<file path="src/rtl/alu_pipe.sv">
// rtl/alu_pipe.sv - two-stage pipelined ALU with valid/ready handshake and registered flags
module alu_pipe #(
    parameter int WIDTH = 32,
    parameter int SHW   = $clog2(WIDTH)
) (
    input  logic             clk,
    input  logic             rst_n,
    input  logic             in_valid,
    output logic             in_ready,
    input  logic [WIDTH-1:0] a,
    input  logic [WIDTH-1:0] b,
    input  logic [4:0]       sel,
    output logic             out_valid,
    input  logic             out_ready,
    output logic [WIDTH-1:0] f,
    output logic             flag_z,
    output logic             flag_n,
    output logic             flag_c,
    output logic             flag_v,
    output logic             err
);

    localparam logic [1:0] GRP_ARITH = 2'b00;
    localparam logic [1:0] GRP_SHIFT = 2'b01;
    localparam logic [1:0] GRP_LOGIC = 2'b10;

    logic             s1_valid;
    logic [WIDTH-1:0] s1_a;
    logic [WIDTH-1:0] s1_b;
    logic [4:0]       s1_sel;
    logic             s2_ready;

    assign s2_ready = !out_valid || out_ready;
    assign in_ready = !s1_valid || s2_ready;

    logic [1:0]              grp;
    logic [2:0]              aop;
    logic [1:0]              sop;
    logic [SHW-1:0]          s;
    logic [WIDTH-1:0]        opb;
    logic                    cin;
    logic                    sub;
    logic [WIDTH:0]          sum;
    logic [WIDTH:0]          shl_w;
    logic [WIDTH:0]          lsr_w;
    logic signed [WIDTH:0]   asr_in;
    logic [WIDTH:0]          asr_w;
    logic [SHW:0]            rot_amt;
    logic [WIDTH-1:0]        rot;
    logic [WIDTH-1:0]        r_f;
    logic                    r_c;
    logic                    r_v;
    logic                    r_err;

    assign grp = s1_sel[4:3];
    assign aop = {s1_sel[0], s1_sel[1], s1_sel[2]};
    assign sop = {s1_sel[0], s1_sel[1]};
    assign s   = s1_b[SHW-1:0];

    // Shifts carry one extra bit so the last bit shifted out falls into it (0 when s = 0).
    assign shl_w   = {1'b0, s1_a} << s;
    assign lsr_w   = {s1_a, 1'b0} >> s;
    assign asr_in  = {s1_a, 1'b0};
    assign asr_w   = asr_in >>> s;
    assign rot_amt = (SHW + 1)'(WIDTH) - {1'b0, s};
    assign rot     = (s1_a << s) | (s1_a >> rot_amt);

    always_comb begin
        opb = s1_b;
        cin = 1'b0;
        sub = 1'b0;
        case (aop)
            3'b001:  cin = 1'b1;
            3'b010:  sub = 1'b1;
            3'b011:  begin sub = 1'b1; cin = 1'b1; end
            3'b100:  opb = WIDTH'(1);
            3'b101:  begin opb = WIDTH'(1); sub = 1'b1; end
            default: ;
        endcase
        if (sub)
            sum = {1'b0, s1_a} - {1'b0, opb} - {{WIDTH{1'b0}}, cin};
        else
            sum = {1'b0, s1_a} + {1'b0, opb} + {{WIDTH{1'b0}}, cin};
    end

    always_comb begin
        r_f   = '0;
        r_c   = 1'b0;
        r_v   = 1'b0;
        r_err = 1'b0;
        case (grp)
            GRP_ARITH: begin
                if (aop == 3'b110) begin
                    r_f = s1_a;
                end else if (aop != 3'b111) begin
                    r_f = sum[WIDTH-1:0];
                    r_c = sum[WIDTH];
                    if (sub)
                        r_v = (s1_a[WIDTH-1] != opb[WIDTH-1]) && (r_f[WIDTH-1] != s1_a[WIDTH-1]);
                    else
                        r_v = (s1_a[WIDTH-1] == opb[WIDTH-1]) && (r_f[WIDTH-1] != s1_a[WIDTH-1]);
                end
            end
            GRP_LOGIC: begin
                case (sop)
                    2'b00:   r_f = s1_a & s1_b;
                    2'b01:   r_f = s1_a | s1_b;
                    2'b10:   r_f = s1_a ^ s1_b;
                    default: r_f = ~s1_a;
                endcase
            end
            GRP_SHIFT: begin
                case (sop)
                    2'b00:   begin r_f = shl_w[WIDTH-1:0]; r_c = shl_w[WIDTH]; end
                    2'b01:   begin r_f = lsr_w[WIDTH:1];   r_c = lsr_w[0];     end
                    2'b10:   begin r_f = rot;              r_c = rot[0];       end
                    default: begin r_f = asr_w[WIDTH:1];   r_c = asr_w[0];     end
                endcase
            end
            default: r_err = 1'b1;
        endcase
    end

    always_ff @(posedge clk) begin
        if (!rst_n) begin
            s1_valid <= 1'b0;
            s1_a     <= '0;
            s1_b     <= '0;
            s1_sel   <= '0;
        end else if (in_ready) begin
            s1_valid <= in_valid;
            if (in_valid) begin
                s1_a   <= a;
                s1_b   <= b;
                s1_sel <= sel;
            end
        end
    end

    // Output register holds until taken; it only reloads when stage 2 is free.
    always_ff @(posedge clk) begin
        if (!rst_n) begin
            out_valid <= 1'b0;
            f         <= '0;
            flag_z    <= 1'b0;
            flag_n    <= 1'b0;
            flag_c    <= 1'b0;
            flag_v    <= 1'b0;
            err       <= 1'b0;
        end else if (s2_ready) begin
            out_valid <= s1_valid;
            if (s1_valid) begin
                f      <= r_f;
                flag_z <= (r_f == '0);
                flag_n <= r_f[WIDTH-1];
                flag_c <= r_c;
                flag_v <= r_v;
                err    <= r_err;
            end
        end
    end

endmodule
</file>
<file path="config.mk">
export PLATFORM = ihp-sg13g2
export DESIGN_NAME = alu_pipe
export DESIGN_NICKNAME = d
export VERILOG_FILES = /design/src/rtl/alu_pipe.sv
export SDC_FILE = /design/constraint.sdc
export NUM_CORES = 1
export LEC_CHECK = 0
export BUFFER_PORTS_ARGS = -buffer_cell sg13g2_buf_2
export CAP_MARGIN = 20
export CORE_MARGIN = 25
export CORE_UTILIZATION = 40
export DETAILED_ROUTE_END_ITERATION = 12
export GPL_TIMING_DRIVEN = 1
export MAX_ROUTING_LAYER = Metal4
export PLACE_DENSITY_LB_ADDON = 0.12
export RECOVER_POWER = 100
export SLEW_MARGIN = 20
export SYNTH_ARGS = -nofsm -noshare
export SYNTH_HDL_FRONTEND = slang
export SYNTH_SLANG_ARGS = --single-unit
</file>
<file path="constraint.sdc">
create_clock -name clk -period 2.85 [get_ports clk]
set_input_delay 0.285 -clock clk [delete_from_list [all_inputs] [get_ports clk]]
set_output_delay 0.285 -clock clk [all_outputs]
set_load 0.005 [all_outputs]
</file>
[After elaboration in Yosys (flattened, before gate mapping)]
Index checks and enable logic that the tools add are counted.
Word-level totals
  flip-flop bits (word level): 108
  word-level logic and storage cells: 73
  bits of input ports: 73
Cells by class
  shifts and indexed selects: 5
  equal/unequal tests: 14
  add/sub/neg operators: 5
  bitwise logic cells: 5
  multiplexer cells: 18
  reduce and logical (&&, ||, !) cells: 15
Operators with widths (count)
  32-bit case mux with 3 select lines: 3
  32-bit two-way mux: 3
  32-bit OR: 2
  32-bit by 32-bit adder with 33-bit output: 1
  33-bit by 1-bit adder with 33-bit output: 1
  33-bit two-way mux: 1
  32-bit by 5-bit << shifter with 33-bit output: 1
  33-bit by 5-bit right shift with 33-bit output: 1
  33-bit by 5-bit >>> shifter with 33-bit output: 1
  32-bit by 32-bit subtractor with 33-bit output: 1
  33-bit by 1-bit subtractor with 33-bit output: 1
  32-bit AND: 1
  32-bit logical NOT: 1
  32-bit inverter: 1
  32-bit by 5-bit << shifter with 32-bit output: 1
  32-bit by 6-bit right shift with 32-bit output: 1
  32-bit bitwise XOR: 1
  3-bit equality test, second input constant: 3
  1-bit two-way mux: 9
  3-bit by 2-bit equality test with 1-bit output, second input constant: 2
  3-bit OR reduction: 2
  6-bit by 5-bit subtractor with 6-bit output, first input constant: 1
  2-bit by 1-bit equality test with 1-bit output, second input constant: 2
  2-bit equality test, second input constant: 2
  other kinds (12): 19

[Longest topological paths before layout]
Gate-level depths: netlist (run 1).
  depth in word-level cells: 12
  gate-level depth with buffers: 22

[Worst setup path after synthesis (run 1)]
No wires, ideal clock.
  path kind: reg-to-reg
  from: register s1_sel[1]
  to: register flag_z
  stages on the path, launching flop included: 21
  data arrival time: 2.528 ns
  clock period less this slack: 2.657 ns
  path slack: 0.193 ns
  cell sequence: dfrbpq_1 -> buf_16 -> nand2b_2 -> buf_8 -> buf_16 -> buf_8 -> buf_8 -> and3_1 -> or4_1 -> buf_1 -> nor4_1 -> a221oi_1 -> buf_2 -> a21o_2 -> a221oi_1 -> mux2_1 -> nor4_1 -> nand4_1 -> nor4_1 -> nand4_1 -> o21ai_1
On the way
  cells in the longest elaborated chain, start to end: 10
Ends and longest elaborated chain
  from (decl): RTL line 30  | logic [4:0] s1_sel;
  from (signal assigned): RTL line 135  | s1_sel <= sel;
  3-bit equality test: RTL line 72  | case (aop)
  2-bit OR reduction (no source line)
  32-bit two-way mux: RTL line 72
  32-bit by 32-bit adder with 33-bit output or 32-bit by 32-bit subtractor with 33-bit output (tied branches): RTL line 83, 81
  33-bit by 1-bit adder with 33-bit output or 33-bit by 1-bit subtractor with 33-bit output (tied branches): RTL line 83, 81
  33-bit two-way mux: RTL line 80  | if (sub)
  32-bit two-way mux: RTL line 95  | end else if (aop != 3'b111) begin
  32-bit two-way mux: RTL line 93  | if (aop == 3'b110) begin
  32-bit case mux with 3 select lines (*): RTL line 91  | case (grp)
  32-bit logical NOT (*): RTL line 154  | flag_z <= (r_f == '0);
  to (signal assigned): RTL line 154
  to (decl): RTL line 16  | output logic flag_z,
Mark *: on every way between the ends. The rest lies on a longest branch, timed or not.
A chain may end at the register's enable or synchronous reset.

[Final worst setup path (run 1)]
  from: register s1_b[0]
  to: register flag_z
On the way
  cells in the longest elaborated chain, start to end: 8
Ends and longest elaborated chain
  from (decl): RTL line 29  | logic [WIDTH-1:0] s1_b;
  from (signal assigned): RTL line 128  | s1_b <= '0;
  from (signal assigned): RTL line 134  | s1_b <= b;
  32-bit two-way mux: RTL line 72
  32-bit by 32-bit adder with 33-bit output or 32-bit by 32-bit subtractor with 33-bit output (tied branches): RTL line 83, 81
  33-bit by 1-bit adder with 33-bit output or 33-bit by 1-bit subtractor with 33-bit output (tied branches): RTL line 83, 81
  33-bit two-way mux: RTL line 80
  32-bit two-way mux: RTL line 95
  32-bit two-way mux: RTL line 93
  32-bit case mux with 3 select lines (*): RTL line 91
  32-bit logical NOT (*): RTL line 154
Marked as above.

==> run_results.csv, run 1 <==
group,metric,value,unit
finish,n_antenna_cell,0,
timing,timing.clock.skew,0.02436,ns
hold_path,hold_start,"in_valid",
drt,vias_per_cell,6.681,
grt,grt_first_pass_wirelength,196100,µm
pwr,switching_power,2.401,mW
critical_path,reg2reg_slack,-0.29,ns
hold_path,worstHoldPathCells,3,
pwr,pwr-share-comb,0.483,
pwr,design_power_total,6.898,mW
timing,setup_tns,-0.6717,ns
pwr,p_leak,2742,nW
job,max_cap_violations,0,
pwr,switching_share,0.3481,
placed_design,place.gp.congestion,0.8353,
timing,hold_violations,0,
critical_path,critical_path_arrival,3.25,ns
finish,area_growth,30.46,%
finish,layout-drive-gt1-share,0.1236,
pwr,ir_drop,4.784,mV
hold_path,hp-class,"in2reg",
yosys,ys_ff_latch,107,
timing,max_freq,318.3,MHz
critical_path,cp.buffers_inverters,8,
clock_tree,clkTransAtPathRegs,0.03,ns
finish,layout_common_cells,"1027 x buf_1, 268 x o21ai_1, 250 x buf_2",
critical_path,end_kind,"register",
timing,max-slew-margin-rel,0.7261,
die,die_w,345.8,µm
critical_path,cpPeakStageDelay,0.21,ns
timing,holdWs,0.2108,ns
clock_tree,cts.path.max_buffers,2,
yosys,synth_flop_cell,"dfrbpq_1",
grt,grt_pass1_vias,25732,
hold_path,min_to,"s1_valid",
die,core_area,85920,µm²
timing,max_slew.worst_pin.slew,0.6867,ns
critical_path,critPathMaxFanout,8,
clock_tree,cts_buffers,17,
pwr,power_density,151.1,nW/µm²
grt,overflow,0,
drt,first_pass_iters,6,
finish,fin_area,45660,µm²
die,dieArea,119600,µm²
clock_tree,hold_buffers,0,
critical_path,ff2ff_path_depth,22,
timing,fin_crit,3.141,ns
critical_path,crit_path_start_kind,"register",
timing,setup_violations,6,
timing,drv_fanout,1,
finish,fin_nets,4060,
grt,track_usage,0.1970,
clock_tree,clkLatencyLatePin,0.25,ns
placed_design,dp_hpwl,114600,µm
die,die_h,345.8,µm
placed_design,place_area,43380,µm²
yosys,syn-cell-area,35000,µm²
critical_path,critical_path.top_delay_family,"simple AND/OR/NAND/NOR gates",
timing,post-route-period-util,1.102,
timing,final_max_slew_viol_count,0,
placed_design,dp_slack,-0.6425,ns
yosys,ys_seq_area_frac,0.1498,
critical_path,r2r-end,"flag_z",
finish,final_common_cell,"buf_1",
finish,fill_cells,5304,
yosys,syn_inst,2870,
pwr,pwr-share-clk,0.198,
clock_tree,clock-sinks,107,
critical_path,r2r_start,"s1_b[0]",
drt,routedWlPerCell,34.07,µm
die,io_pins,112,
critical_path,crit_chain,"buf_8, o21ai_1, buf_1, buf_1, and2_1, buf_8, mux4_1, a21oi_1, buf_2, buf_1, nand2b_1, and4_1, a22oi_1, buf_4, a21oi_1, o21ai_1, nor4_1, buf_2, nand4_1, nor4_2, nand4_1, o21ai_1",
drt,drt-total-wl,136000,µm
placed_design,io_buffers,111,
drt,drt_iter0_markers,2547,
die,n_tap_cell,0,
run_status,violations,"max-fanout violations, negative setup slack",
drt,num_vias,26658,
pwr,p_int,4.494,mW
run_status,outcome,"finished, violations left",
pwr,seq_power_share,0.319,
yosys,synth_warnings,1,
clock_tree,cts_tree,"built",
yosys,avgSynthCellArea,12.20,µm²
timing,layout_setup_ws,-0.2915,ns
clock_tree,h-tree-depth,4,
timing,rsz0062_at_grt,"true",
die,initial_core_util,0.4074,
critical_path,cpMaxStageDelayCell,"and4_1",
drt,drc,0,
critical_path,crit_type,"reg2reg",
drt,ant_nets,0,
clock_tree,cts_root_buffer,"buf_16",
grt,grt_max_degree,17,
grt,antenna_found_initial,0,
yosys,yosysUniqueCellTypes,42,
critical_path,critPathRequiredTime,2.96,ns
die,fp-row-count,77,
critical_path,crit_path_start,"s1_b[0]",
==> power groups by stage <==
stage	clock network, mW	registers (mW)	logic [mW]
detailed placement	0	2.22	3.05
floorplan	0	2.18	1.80
global route	1.48	2.21	3.53
finish	1.37	2.20	3.33
global placement	0	2.21	3.03
CTS	1.42	2.20	3.15
==> worst max-delay path by stage <==
stage	end	slack (ns)	cells past startpoint
global placement	flag_z	-0.49	18
floorplan	flag_z	0.19	20
detailed placement	flag_z	-0.64	20
finish	flag_z	-0.29	22
CTS	flag_z	-0.16	20
global route	flag_z	-0.39	21
==> Yosys cell counts (98+ instances only) <==
cell	n	share of area
buf_2	98	0.025
dfrbpq_1	107	0.15
a22oi_1	113	0.035
nand3_1	101	0.026
nand2_1	233	0.048
buf_1	263	0.055
nor3_1	98	0.025
a221oi_1	100	0.041
o21ai_1	268	0.069
nor2_1	250	0.052
and2_1	145	0.038
a21oi_1	199	0.052
mux2_1	235	0.12
==> registers in the layout, indices dropped and copies added, names as in the netlist <==
| name | cells |
|---|---|
| err | 1 |
| s1_valid | 1 |
| s1_sel | 5 |
| out_valid | 1 |
| flag_c | 1 |
| flag_v | 1 |
| s1_a | 32 |
| s1_b | 32 |
| flag_z | 1 |
| f | 32 |
==> per-stage QoR <==
step | util | cells
finish | 0.5315 | 3990
floorplan | - | 2976
global route | 0.5315 | 3990
CTS | 0.5227 | 3954
global placement | 0.5048 | 3873
detailed placement | 0.5048 | 3874
==> kinds of logic after synthesis <==
| family | Yosys count | synth area share |
|---|---|---|
| mux | 288 | 0.1795 |
| compound gates | 749 | 0.2230 |
| xor+xnor | 88 | 0.03650 |
| other cells | 1 | 0.0002074 |
| flops | 107 | 0.1498 |
| simple gates | 1156 | 0.2915 |
| buf+inv | 481 | 0.1196 |
==> tightest hold or removal path, stage by stage <==
cell and delay [ns]:
buf_2 0.06, inv_1 0.03, a21oi_1 0.05
==> layer usage <==
metal	track usage	up-vias	wire length (µm)
Metal5	-	-	0
Metal4	0.01080	0	12710
Metal3	0.2476	1689	65260
Metal2	0.3199	12526	57990
Metal1	-	12443	-
==> final cells by class <==
cell class	count	area, µm²	area share
clock inverters	5	27.22	0.0005960
inverters	65	362.9	0.007947
clock buffers	17	771.1	0.01689
repair buffers	1408	12540	0.2745
multi-input cells	2281	25940	0.5680
tie cells	107	776.6	0.01701
flip-flops and latches	107	5251	0.1150
==> timing repair <==
action,4_1_cts,5_1_grt
resized for setup,50,90
endpoints found under the hold margin,0,0
setup buffers,59,42
pin swaps,43,75
endpoints found under the setup margin,18,15
(Power assumes the default switching activity.)
==> run 2, diff against run 1 <==
--- a/config.mk
+++ b/config.mk
@@ -5,6 +5,7 @@
 export SDC_FILE = /design/constraint.sdc
 export NUM_CORES = 1
 export LEC_CHECK = 0
+export ABC_AREA = 1
 export BUFFER_PORTS_ARGS = -buffer_cell sg13g2_buf_2
 export CAP_MARGIN = 20
 export CORE_MARGIN = 25
==> run 2 against run 1 <==
  * The flow still finishes with violations (max-fanout violations, negative setup slack)
  * Sequential share of layout area up 2.9 points
  * Synthesized area down 26%
  * Power down 6.2%
  * First-iteration DRC count down 27%
  * Register-to-register slack worse by 0.55 ns
==> run_results.csv, run 2 <==
group,metric,value,unit
critical_path,critPathRequiredTime,3.06,ns
drt,vias_per_cell,5.874,
clock_tree,clkLatencyLatePin,0.33,ns
die,die_h,305.3,µm
finish,area_growth,39.36,%
yosys,syn_inst,2525,
drt,drt-total-wl,94080,µm
critical_path,reg2reg_slack,-0.84,ns
critical_path,r2r-end,"flag_z",
critical_path,ff2ff_path_depth,41,
critical_path,critical_path_arrival,3.90,ns
pwr,p_leak,1896,nW
die,initial_core_util,0.4046,
timing,rsz0062_at_grt,"true",
critical_path,crit_type,"reg2reg",
critical_path,r2r_start,"s1_b[0]",
placed_design,io_buffers,111,
drt,drt_iter0_markers,1853,
timing,hold_violations,0,
yosys,ys_seq_area_frac,0.2011,
critical_path,end_kind,"register",
timing,layout_setup_ws,-0.8403,ns
timing,setup_violations,17,
hold_path,hp-class,"in2reg",
drt,drc,0,
die,core_area,64430,µm²
hold_path,hold_start,"a[24]",
hold_path,min_to,"s1_a[24]",
timing,max-slew-margin-rel,0.7959,
finish,seqCellArea,5247,µm²
finish,n_antenna_cell,0,
timing,max_freq,271.0,MHz
die,dieArea,93190,µm²
placed_design,dp_slack,-0.9086,ns
yosys,ys_ff_latch,107,
timing,drv_fanout,1,
grt,grt_pass1_vias,20553,
critical_path,cpMaxStageDelayCell,"dfrbpq_2",
grt,grt_first_pass_wirelength,138500,µm
timing,final_max_slew_viol_count,0,
die,fp-row-count,67,
clock_tree,clkTransAtPathRegs,0.03,ns
finish,multi_input_area,17690,µm²
timing,setup_tns,-8.539,ns
clock_tree,cts_tree,"built",
timing,post-route-period-util,1.295,
clock_tree,cts.path.max_buffers,2,
pwr,ir_drop,6.027,mV
grt,overflow,0,
grt,antenna_found_initial,0,
pwr,power_density,178.1,nW/µm²
yosys,avgSynthCellArea,10.32,µm²
run_status,outcome,"finished, violations left",
yosys,synth_flop_cell,"dfrbpq_1",
critical_path,cpMostUsedCell,"nor2_2",
clock_tree,hold_buffers,0,
clock_tree,cts_buffers,17,
hold_path,worstHoldPathCells,3,
critical_path,critPathMaxFanout,8,
finish,fin_nets,3766,
drt,num_vias,21770,
job,max_cap_violations,0,
drt,routedWlPerCell,25.38,µm
timing,max_slew.worst_pin.slew,0.5119,ns
yosys,synthTopCellsByCount,"447 x nand2_1, 361 x a21oi_1, 345 x o21ai_1, 259 x inv_1, 238 x nor2_1",
clock_tree,cts_root_buffer,"buf_8",
run_status,violations,"max-fanout violations, negative setup slack",
yosys,synth.most_common_cell,"nand2_1",
yosys,yosysUniqueCellTypes,37,
finish,layout_common_cells,"1038 x buf_1, 401 x nand2_1, 345 x o21ai_1",
die,die_w,305.3,µm
yosys,yosys-top-cells-area,"dfrbpq_1 20%, a21oi_1 13%, nand2_1 12%",
yosys,synth_warnings,1,
placed_design,place.gp.congestion,0.7490,
finish,layout-drive-gt1-share,0.1271,
die,io_pins,112,
pwr,design_power_total,6.471,mW
finish,fill_cells,4093,
finish,fin_area,36320,µm²
timing,fin_crit,3.690,ns
grt,grt_max_degree,17,
clock_tree,h-tree-depth,4,
placed_design,dp_hpwl,78630,µm
critical_path,cpPeakStageDelay,0.20,ns
placed_design,place_area,33800,µm²
clock_tree,clock-sinks,107,
finish,reg_top3,"f x32, s1_a x32, s1_b x32",
critical_path,crit_path_start_kind,"register",
finish,final_common_cell,"buf_1",
yosys,syn-cell-area,26070,µm²
drt,ant_nets,0,
die,n_tap_cell,0,
yosys,yosys.area.top_type_share,0.2011,
drt,first_pass_iters,7,
timing,timing.clock.skew,0.02155,ns
grt,track_usage,0.1770,
yosys,yosys.area.top_type,"dfrbpq_1",
[run 2: repair_timing]
action                     in CTS  in global routing
pin swaps                      43                 82
setup buffers                  85                 77
setup endpoints to repair      17                 21
gates cloned                    0                  0
gates resized for setup        53                118
[run 2: cell type report]
cell class                      instances  area share
Clock buffer                           27     0.02263
Clock inverter                          5   0.0007493
Inverter                              271     0.04346
Multi-Input combinational cell       1939      0.4871
Sequential cell                       107      0.1445
Tie cell                              107     0.02138
Timing Repair Buffer                 1250      0.2802
[run 2: cells by family after synthesis]
family	after synthesis	share of synthesized area
flops	107	0.2011
buf+inv	478	0.1395
other cells	1	0.0002784
simple gates	1108	0.3472
xor+xnor	22	0.01225
mux	19	0.01323
compound gates	790	0.2865
[run 2: worst max-delay path by stage]
stage,from,endpoint,slack (ns)
detailed placement,s1_b[0],flag_z,-0.91
floorplan,s1_sel[1],flag_z,-0.11
global route,s1_b[0],flag_z,-1.02
global placement,s1_b[0],flag_z,-0.96
CTS,s1_b[0],flag_z,-0.80
finish,s1_b[0],flag_z,-0.84
[run 2: routing by layer]
metal / vias up / global-route usage / routed length [µm]
Metal4: 0 / 0.009516 / 9127
Metal5: - / - / 0
Metal2: 9814 / 0.2982 / 41660
Metal3: 1270 / 0.2138 / 43290
Metal1: 10686 / - / -
[run 2: metrics by stage]
stage	instances	util	hold slack [ns]
3_5_place_dp	3531	0.5246	0.3002
2_1_floorplan	2631	-	0.2799
4_1_cts	3647	0.5506	0.1134
5_1_grt	3706	0.5638	0.07139
3_3_place_gp	3530	0.5245	0.2984
6_report	3706	0.5638	0.1662
[run 2: power by group]
group | switching, mW | internal (mW)
Combinational | 1.70 | 1.17
Clock | 0.510 | 0.890
Sequential | 0.0523 | 2.15
[run 2: critical path: cells and delay by family (launching register included)]
kind / cells / cell delay [ns]
AOI/OAI and AO/OA: 8 / 0.79
buffers and inverters: 7 / 0.55
DFF: 1 / 0.20
and+or+nand+nor: 26 / 2.03
